<file path="src/rtl/truth_table_sweep.sv">
// Truth-table sweep engine: walks every input row of an N-input function,
// holds each row HOLD cycles, strobes the sampled point, and accumulates
// the captured truth table and its ones count for comparison against a
// golden table latched at sweep start.
module truth_table_sweep #(
   parameter int unsigned N    = 3,
   parameter int unsigned HOLD = 1
) (
   input  logic                clk,
   input  logic                rst_n,
   input  logic                start,
   input  logic [(1<<N)-1:0]   mask,
   // Golden truth table; 'expect' is a reserved word, hence 'expected'.
   input  logic [(1<<N)-1:0]   expected,
   output logic [N-1:0]        row,
   output logic                s,
   output logic                valid,
   output logic                busy,
   output logic                done,
   output logic [N:0]          ones,
   output logic [(1<<N)-1:0]   result,
   output logic                mismatch
);

   localparam logic [7:0] HOLD_LAST = 8'(HOLD - 1);

   typedef enum logic [1:0] {
      IDLE,
      RUN,
      DONE
   } state_t;

   state_t              state;
   state_t              state_nxt;
   logic [7:0]          hold_cnt;
   logic [(1<<N)-1:0]   mask_q;
   logic [(1<<N)-1:0]   expect_q;

   // Function value of the current row, from the latched table only.
   assign s = mask_q[row];

   // Self-check result is only meaningful once the sweep has finished.
   assign mismatch = !busy && (result != expect_q);

   // State register.
   always_ff @(posedge clk or negedge rst_n) begin
      if (!rst_n) begin
         state <= IDLE;
      end else begin
         state <= state_nxt;
      end
   end

   // Next-state decode and per-state strobes.
   always_comb begin
      state_nxt = state;
      busy      = 1'b0;
      done      = 1'b0;
      valid     = 1'b0;
      case (state)
         IDLE: begin
            if (start) begin
               state_nxt = RUN;
            end
         end
         RUN: begin
            busy = 1'b1;
            if (hold_cnt == HOLD_LAST) begin
               valid = 1'b1;
               if (row == '1) begin
                  state_nxt = DONE;
               end
            end
         end
         DONE: begin
            done      = 1'b1;
            state_nxt = IDLE;
         end
         default: begin
            state_nxt = IDLE;
         end
      endcase
   end

   // Sweep datapath: latch tables on launch, advance rows, accumulate results.
   // The row counter is exactly N bits, so stepping past the last row wraps it
   // to 0 on the same edge that enters DONE.
   always_ff @(posedge clk or negedge rst_n) begin
      if (!rst_n) begin
         row      <= '0;
         hold_cnt <= '0;
         mask_q   <= '0;
         expect_q <= '0;
         ones     <= '0;
         result   <= '0;
      end else if (state == IDLE && start) begin
         mask_q   <= mask;
         expect_q <= expected;
         row      <= '0;
         hold_cnt <= '0;
         ones     <= '0;
         result   <= '0;
      end else if (state == RUN) begin
         if (valid) begin
            result[row] <= s;
            ones        <= ones + {{N{1'b0}}, s};
            row         <= row + 1'b1;
            hold_cnt    <= '0;
         end else begin
            hold_cnt <= hold_cnt + 8'd1;
         end
      end
   end

endmodule

</file>
<file path="config.mk">
export PLATFORM = ihp-sg13g2
export DESIGN_NAME = truth_table_sweep
export DESIGN_NICKNAME = d
export VERILOG_FILES = /design/src/rtl/truth_table_sweep.sv
export SDC_FILE = /design/constraint.sdc
export NUM_CORES = 1
export LEC_CHECK = 0
export BUFFER_PORTS_ARGS = -buffer_cell sg13g2_buf_2
export CORE_ASPECT_RATIO = 1.25
export CORE_MARGIN = 24
export CORE_UTILIZATION = 55
export DETAILED_ROUTE_END_ITERATION = 10
export PLACE_DENSITY = 0.81
export SLEW_MARGIN = 5
export SYNTH_ARGS = -nofsm -noshare
export SYNTH_HDL_FRONTEND = slang
export SYNTH_SLANG_ARGS = --single-unit
</file>
<file path="constraint.sdc">
create_clock -name clk -period 1.3 [get_ports clk]
set_input_delay 0.195 -clock clk [delete_from_list [all_inputs] [get_ports clk]]
set_output_delay 0.195 -clock clk [all_outputs]
set_load 0.02 [all_outputs]
</file>
==> results of run 1 <==
==> synthesized netlist by cell type (all sizes together) (3+ instances only) <==
| cell | instances |
|---|---|
| dfrbpq | 41 |
| mux2 | 20 |
| nor2 | 13 |
| a21oi | 11 |
| o21ai | 11 |
| buf | 10 |
| inv | 10 |
| xor2 | 10 |
| nand3 | 9 |
| nand2 | 8 |
| nand4 | 8 |
| nor4 | 7 |
| nor3 | 5 |
| nor2b | 4 |
| xnor2 | 4 |
| nand2b | 3 |
==> final cells by class <==
cell class | count | area (um2)
Multi-Input combinational cell | 125 | 1500
Inverter | 10 | 59.9
Clock buffer | 9 | 131
Clock inverter | 7 | 38.1
Fill cell | 291 | 1960
Timing Repair Buffer | 71 | 640
Sequential cell | 41 | 2020
==> worst paths after layout <==
check	to	slack, ns	depth (start not counted)
max in group asynchronous	expect_q[0]	0.82	2
min in group asynchronous	expect_q[6]	0.32	2
max reg2reg	ones[2]	0.07	6
max	valid	0.03	5
min	result[3]	0.14	2
min reg2reg	mask_q[2]	0.32	1
==> placed cells by master (no fill, tap or decap), types with 3 or more instances in the layout <==
master     n
buf_4     10
mux2_1    18
buf_1     29
nor2b_1    4
a21oi_1   11
inv_1     16
nor2_1    13
buf_8      3
nand4_1    8
nor3_1     5
xnor2_1    4
buf_2     38
dfrbpq_1  34
nor4_1     6
nand3_1    9
nand2_1    8
dfrbpq_2   7
o21ai_1   11
xor2_1    10
==> layer usage <==
layer,up-vias,track usage,routed length (um)
Metal1,850,-,-
Metal4,0,0,213
Metal5,-,0,0
Metal3,53,0.0921,2970
Metal2,706,0.154,3880
==> flip-flops by register name (all words and copies together), names as in the netlist <==
name	cells
hold_cnt	8
mask_q	8
row	3
result	8
state	2
expect_q	8
ones	4
==> worst max-delay path, cell delays in order, from the launching register on <==
cell and delay [ns]:
dfrbpq_2 0.20, or4_1 0.23, or3_2 0.21, inv_4 0.06, buf_8 0.08, buf_8 0.07
==> repair_timing <==
item	in CTS	in global routing
setup buffers	2	8
hold endpoints to repair	0	0
pin swaps	2	2
setup endpoints to repair	2	3
gates resized for setup	6	8
==> per-stage QoR <==
| step | std cells | cell area, um2 | power, uW | hold slack [ns] |
|---|---|---|---|---|
| global route | 263 | 4390 | 5340 | 0.117 |
| floorplan | 186 | 3680 | 3860 | 0.281 |
| finish | 263 | 4390 | 5050 | 0.137 |
| global placement | 237 | 4070 | 4300 | 0.309 |
| CTS | 255 | 4290 | 4950 | 0.128 |
| detailed placement | 237 | 4070 | 4360 | 0.313 |
==> where the power goes <==
group          internal (uW)  switching [uW]  total [uW]
logic                    818             800        1620
registers               2540             335        2870
clock network            270             292         562
total                   3630            1430        5050
==> logic make-up (layout without fill, tap and decap cells) <==
logic type	count (synthesis)	count (layout)	share of synthesized area
multiplexers	22	22	0.120
AND/OR/NAND/NOR	64	64	0.161
buffers and inverters	20	97	0.0518
XOR/XNOR	14	14	0.0553
AO/OA/AOI/OAI	25	25	0.0652
flip-flops	41	41	0.546
==> metrics.cfg, run 1 <==
[timing]
slew_violations=0
fin_crit_sh=0.981
worst_pin_slew_ns=0.315
finalClockSkew_ns=0.00482
finalSetupViolCount=0
drv_fanout=0
post-route-worst-setup-slack_ns=0.0252
slew_headroom=0.874
timing.final.crit_period_ns=1.27
rsz0062_at_grt=true
hold_violations=0
finalSetupTns_ns=0
fmax_ghz=0.784

[layout]
fin_util=0.691
syn_to_final_growth_pct=19.3
n_antenna_cell=0
nets=277
drive_gt1_frac=0.243

[place]
numPortBuffers=38
dp_hpwl_um=5220
routabilityCongestion=0.490
place_ws_ns=0.103

[clock_tree]
hold_buffers=0
clock_latency_ns=0.23
cts-htree-levels=3
root_buffer=buf_4
clockBufferDepth=2
cts_sinks=41
clk_pin_slew_ns=0.05
cts_tree=done
cts_made_buffers=9

[yosys]
synth-main-ff-cell=dfrbpq_1
synth_cell_types=29
synth_largest_area_cell=dfrbpq_1
netlist_instances=186
syn_area_um2=3680
ys.warnings.count=1
avgSynthCellArea_um2=19.8
yosysTopAreaCellShare=0.546
synthesis.nets=205
synth_seq_area_share=0.546
synth-seq-cells=41
synth_area_leaders=dfrbpq_1 55%, mux2_1 9.4%, xor2_1 3.9%, a21oi_1 2.7%, o21ai_1 2.7%

[drt]
drt-pass1-iter-count=4
ant_nets=0
wl_per_cell_um=26.9
drtIter0Drc=111
drcViolationCount=0
drt-vias-per-instance=6.12
wl_um=7070
vias=1609

[run]
maxCapViolCount=0

[floorplanning]
io_pins=39
coreArea_um2=6340
die_w_um=121
die_y_um=139
die-area_um2=16900
taps=0
initial_core_util=0.580
rows=23

[critical_path]
crit_fanout=7
arrival_ns=1.08
cp-start-kind=register
endpoint_kind=output pin
crit_required_ns=1.11
crit_type=register to output pin
r2r_start=hold_cnt[3]
critPathLaunch=hold_cnt[3]

[grt]
grtUsageTotal=0.0599
antenna_found_initial=0
grt_first_pass_wirelength_um=10900
grt_pass1_vias=1653
grt_max_degree=9
grt_overflow_total=0

[hold_path]
hold_class=input port to register
hp-start=start

[power]
power_density_nw_per_um2=1150
static-leakage-power_uw=0.151
ir_worst_vdd_uv=15400

[run_status]
status=finished, final reports clean

Power figures use the tool's default switching activity.
==> run 2, diff against run 1 <==
--- a/config.mk
+++ b/config.mk
@@ -5,6 +5,7 @@
 export SDC_FILE = /design/constraint.sdc
 export NUM_CORES = 1
 export LEC_CHECK = 0
+export ABC_AREA = 1
 export BUFFER_PORTS_ARGS = -buffer_cell sg13g2_buf_2
 export CORE_ASPECT_RATIO = 1.25
 export CORE_MARGIN = 24
==> metrics.cfg, run 2 <==
[clock_tree]
clk_pin_slew_ns=0.05
cts_sinks=41
root_buffer=buf_4
clock_latency_ns=0.23
clockBufferDepth=2
cts_made_buffers=9
cts_tree=done
cts-htree-levels=3
hold_buffers=0

[place]
numPortBuffers=38
dp_hpwl_um=5170
postPlaceCellArea_um2=4040
dp_cells=258
routabilityCongestion=0.480

[yosys]
synth_common_cells=41 x dfrbpq_1, 30 x nor2_1, 21 x inv_1
netlist_instances=209
synth_seq_area_share=0.555
synth-xor-area-share=0.0241
synth_cell_types=28
synth_compound_area_frac=0.0802
synth_area_leaders=dfrbpq_1 56%, mux2_1 6.5%, nor2_1 6.0%, a21oi_1 3.3%, inv_1 3.2%
synth-seq-cells=41
synth_largest_area_cell=dfrbpq_1
ys.warnings.count=1
synthMuxAreaShare=0.0652
syn_area_um2=3620
yosys.area_share.simple=0.223
avgSynthCellArea_um2=17.3
synth_comb_area_leader=simple AND/OR/NAND/NOR gates
yosysTopAreaCellShare=0.555
synth-main-ff-cell=dfrbpq_1
yosysMostFrequentCell=dfrbpq_1
synthesis.nets=228

[grt]
grt_max_degree=9
grt_pass1_vias=1627
antenna_found_initial=0
grt_first_pass_wirelength_um=10200
grtUsageTotal=0.0560
grt_overflow_total=0

[critical_path]
cp_cell_sequence=buf_8, nor2_2, nand2_1, nor2b_1, nor2_1, nand2_1, nor2_2, inv_2, buf_8
critPathLaunch=row[0]
crit_slowest_cell=dfrbpq_2
crit_required_ns=1.11
arrival_ns=1.01
crit_fanout=7
crit_type=register to output pin
endpoint_kind=output pin
cp-start-kind=register
r2r_slack_ns=0.14
cpPeakStageDelay_ns=0.21
r2r_start=row[0]

[layout]
layout_commonest_cell=buf_2
fin_cells=282
nets=296
final_cell_area_um2=4310
layout_common_cells=39 x buf_2, 38 x dfrbpq_1, 28 x nor2_1
syn_to_final_growth_pct=19.0
n_antenna_cell=0
fin_util=0.683
fillCellCount=309
drive_gt1_frac=0.266

[power]
p_sw_uw=309
pwr-share-clk=0.250
power_density_nw_per_um2=517
seq_power_share=0.732
p_comb_frac=0.017
ir_worst_vdd_uv=3990
static-leakage-power_uw=0.146
intPower_uw=1920
power_switching_share=0.139

[floorplanning]
coreArea_um2=6300
taps=0
die_w_um=121
io_pins=39
initial_core_util=0.574
die-area_um2=16700
rows=23
die_y_um=139

[timing]
drv_fanout=0
finalClockSkew_ns=0.00673
fmax_ghz=0.829
fin_crit_sh=0.928
slew_violations=0
finalSetupViolCount=0
holdWs_ns=0.140
rsz0062_at_grt=false
finalSetupTns_ns=0
worst_pin_slew_ns=0.230
slew_headroom=0.908
hold_violations=0
timing.final.crit_period_ns=1.21

[drt]
vias=1578
drcViolationCount=0
wl_um=6580
drt-vias-per-instance=5.60
drtIter0Drc=105
drt-pass1-iter-count=4
ant_nets=0
wl_per_cell_um=23.3

[run]
maxCapViolCount=0

[hold_path]
hp-start=start
hold_class=input port to register

[run_status]
status=finished, final reports clean

run 2: per-layer routing:
layer	vias up	wire, um	track usage	share of wire
Metal5	-	0	0	0
Metal4	0	57	0	0.0087
Metal3	15	2700	0.0828	0.41
Metal2	693	3820	0.148	0.58
Metal1	870	-	-	-
run 2: power groups by stage:
stage | combinational, uW | clock, uW | sequential, uW
finish | 38.2 | 557 | 1630
global route | 41.7 | 619 | 1630
CTS | 38.4 | 568 | 1630
detailed placement | 38.4 | 0 | 1650
global placement | 37.2 | 0 | 1650
floorplan | 0.0209 | 0 | 1650
run 2: worst max-delay path: cells and delay by family, from the launching register on:
family,cells,cell delay [ns]
flip-flops,1,0.21
AND/OR/NAND/NOR,6,0.33
buffers and inverters,3,0.24
run 2: final cells by class:
cell class / instances / area (um2) / area share
clock buffer: 9 / 131 / 0.0303
sequential: 41 / 2010 / 0.468
inverter: 23 / 134 / 0.0312
timing repair buffer: 62 / 561 / 0.130
multi-input combinational: 140 / 1430 / 0.332
clock inverter: 7 / 38.1 / 0.00885
run 2: through the flow:
step / setup WS (ns) / power, uW
after floorplan: 0.189 / 1650
after global placement: 0.175 / 1690
after detailed placement: 0.157 / 1690
after CTS: 0.00198 / 2240
after global routing: 0.00460 / 2290
final: 0.0937 / 2230
run 2: path summary, 6_finish.rpt:
check / to / cells after the start
worst max-delay path: s / 9
worst min-delay path: result[1] / 2
worst max register to register: ones[3] / 12
worst min register to register: mask_q[1] / 2
max in group asynchronous: mask_q[7] / 3
min in group asynchronous: state[0] / 1
run 2: logic make-up after synthesis:
group / count (synthesis)
simple gates: 91
mux: 13
xor+xnor: 6
compound gates: 30
buf+inv: 28
flops: 41
run 2: timing repair:
| item | CTS | global route |
|---|---|---|
| setup buffers | 0 | 8 |
| endpoints found under the setup margin | 2 | 2 |
| resized for setup | 4 | 5 |
| pin swaps | 0 | 1 |
==> run 3, diff against run 2 <==
--- a/config.mk
+++ b/config.mk
@@ -10,8 +10,9 @@
 export CORE_ASPECT_RATIO = 1.25
 export CORE_MARGIN = 24
 export CORE_UTILIZATION = 55
+export CTS_CLUSTER_SIZE = 7
 export DETAILED_ROUTE_END_ITERATION = 10
-export PLACE_DENSITY = 0.81
+export PLACE_DENSITY = 0.83
 export SLEW_MARGIN = 5
 export SYNTH_ARGS = -nofsm -noshare
 export SYNTH_HDL_FRONTEND = slang
==> metrics.cfg, run 3 (synthesis results as in run 2) <==
[hold_path]
hold_class=input port to register
hp-start=mask[7]
min_to=mask_q[7]
whs_path_depth=3

[run_status]
status=finished, final reports clean

[critical_path]
cp-start-kind=register
crit_type=register to register
crit_required_ns=1.40
crit_fanout=7
r2r-end=ones[3]
r2r_slack_ns=0.08
endpoint_kind=register
arrival_ns=1.32
r2r_start=row[1]
rr_worst_depth=10

[clock_tree]
root_buffer=buf_4
cts_tree=done
cts-htree-levels=3
clockBufferDepth=2
clk_pin_slew_ns=0.04
clock_latency_ns=0.22
cts_made_buffers=9
hold_buffers=0
cts_sinks=41

[layout]
fillCellCount=310
n_antenna_cell=0
layout_commonest_cell=buf_2
nets=296
seqCellArea_um2=2010
syn_to_final_growth_pct=18.5
layout_common_cells=40 x buf_2, 38 x dfrbpq_1, 30 x nor2_1
final_cell_area_um2=4290
multi_input_area_um2=1420
fin_cells=282
drive_gt1_frac=0.262

[grt]
grtUsageTotal=0.0554
antenna_found_initial=0
use_metal3=0.0820
use_metal2=0.146
grt_first_pass_wirelength_um=10100
grt_pass1_vias=1637
grt_overflow_total=0
grt-busiest-layer=Metal2
grt_max_degree=9
use_metal4=0

[power]
ir_worst_vdd_uv=4770
static-leakage-power_uw=0.150
power_density_nw_per_um2=518

[place]
dp_cells=260
dp_hpwl_um=5190
routabilityCongestion=0.476
postPlaceCellArea_um2=4040
numPortBuffers=38

[drt]
wl_per_cell_um=23.3
drt-pass1-iter-count=4
ant_nets=0
drtIter0Drc=73
wl_um=6570
vias=1576
drcViolationCount=0
drt-vias-per-instance=5.59

[floorplanning]
taps=0
die_y_um=139
die-area_um2=16700
coreArea_um2=6300
rows=23
initial_core_util=0.574
io_pins=39
die_w_um=121

[timing]
timing.final.crit_period_ns=1.22
finalSetupTns_ns=0
fmax_ghz=0.822
drv_fanout=0
finalSetupViolCount=0
fin_crit_sh=0.936
finalClockSkew_ns=0.00482
rsz0062_at_grt=true
worst_pin_slew_ns=0.214
slew_headroom=0.915
hold_violations=0
slew_violations=0

[run]
maxCapViolCount=0

run 3: cell count changes in the layout (fill, tap and decap cells not counted):
| cell | change |
|---|---|
| buf_8 | -1 |
| nor2_2 | -2 |
| buf_2 | +1 |
| inv_2 | +1 |
| nor2_1 | +2 |
| inv_1 | -1 |
run 3: layer usage:
layer	wire, um	part of all wire
Metal2	3790	0.58
Metal3	2690	0.41
Metal4	80	0.012
Metal5	0	0
run 3: report_power, final:
group	internal (uW)	switching, uW
Combinational	17.3	21.3
Clock	270	281
Sequential	1630	0
run 3: layout make-up:
type	count	share of cell area
flip-flops and latches	41	0.470
clock buffers	9	0.0305
clock inverters	7	0.00889
inverters	23	0.0318
repair buffers	62	0.127
multi-input cells	140	0.332
run 3: metrics by stage:
stage	total power (uW)	utilization	hold slack, ns	worst slack (ns)
floorplan	1650	-	0.269	0.189
global placement	1690	0.641	0.287	0.182
detailed placement	1690	0.641	0.296	0.140
CTS	2230	0.668	0.137	0.00713
global route	2280	0.680	0.141	-0.0246
finish	2220	0.680	0.146	0.0832
run 3: repair_timing:
action / in CTS / in global routing
setup endpoints to repair: 1 / 2
resized for setup: 3 / 5
pin swaps: 0 / 2
gates cloned: 0 / 0
setup buffers: 0 / 6
run 3: critical path, cell delays in order (launching register included):
cell	delay [ns]
dfrbpq_2	0.22
buf_2	0.09
nor2_1	0.11
nand3_1	0.11
nand3_1	0.06
nor2_2	0.05
buf_1	0.10
nor3_2	0.14
nand2_2	0.08
nand2b_2	0.04
nor2b_2	0.09
run 3: worst max-delay path by stage:
stage	from	endpoint	slack, ns	cells past startpoint
floorplan	row[1]	result[0]	0.19	9
global placement	row[0]	ones[3]	0.18	10
detailed placement	row[0]	ones[3]	0.14	10
CTS	hold_cnt[0]	valid	0.007	6
global route	row[1]	ones[3]	-0.02	10
finish	row[1]	ones[3]	0.08	10
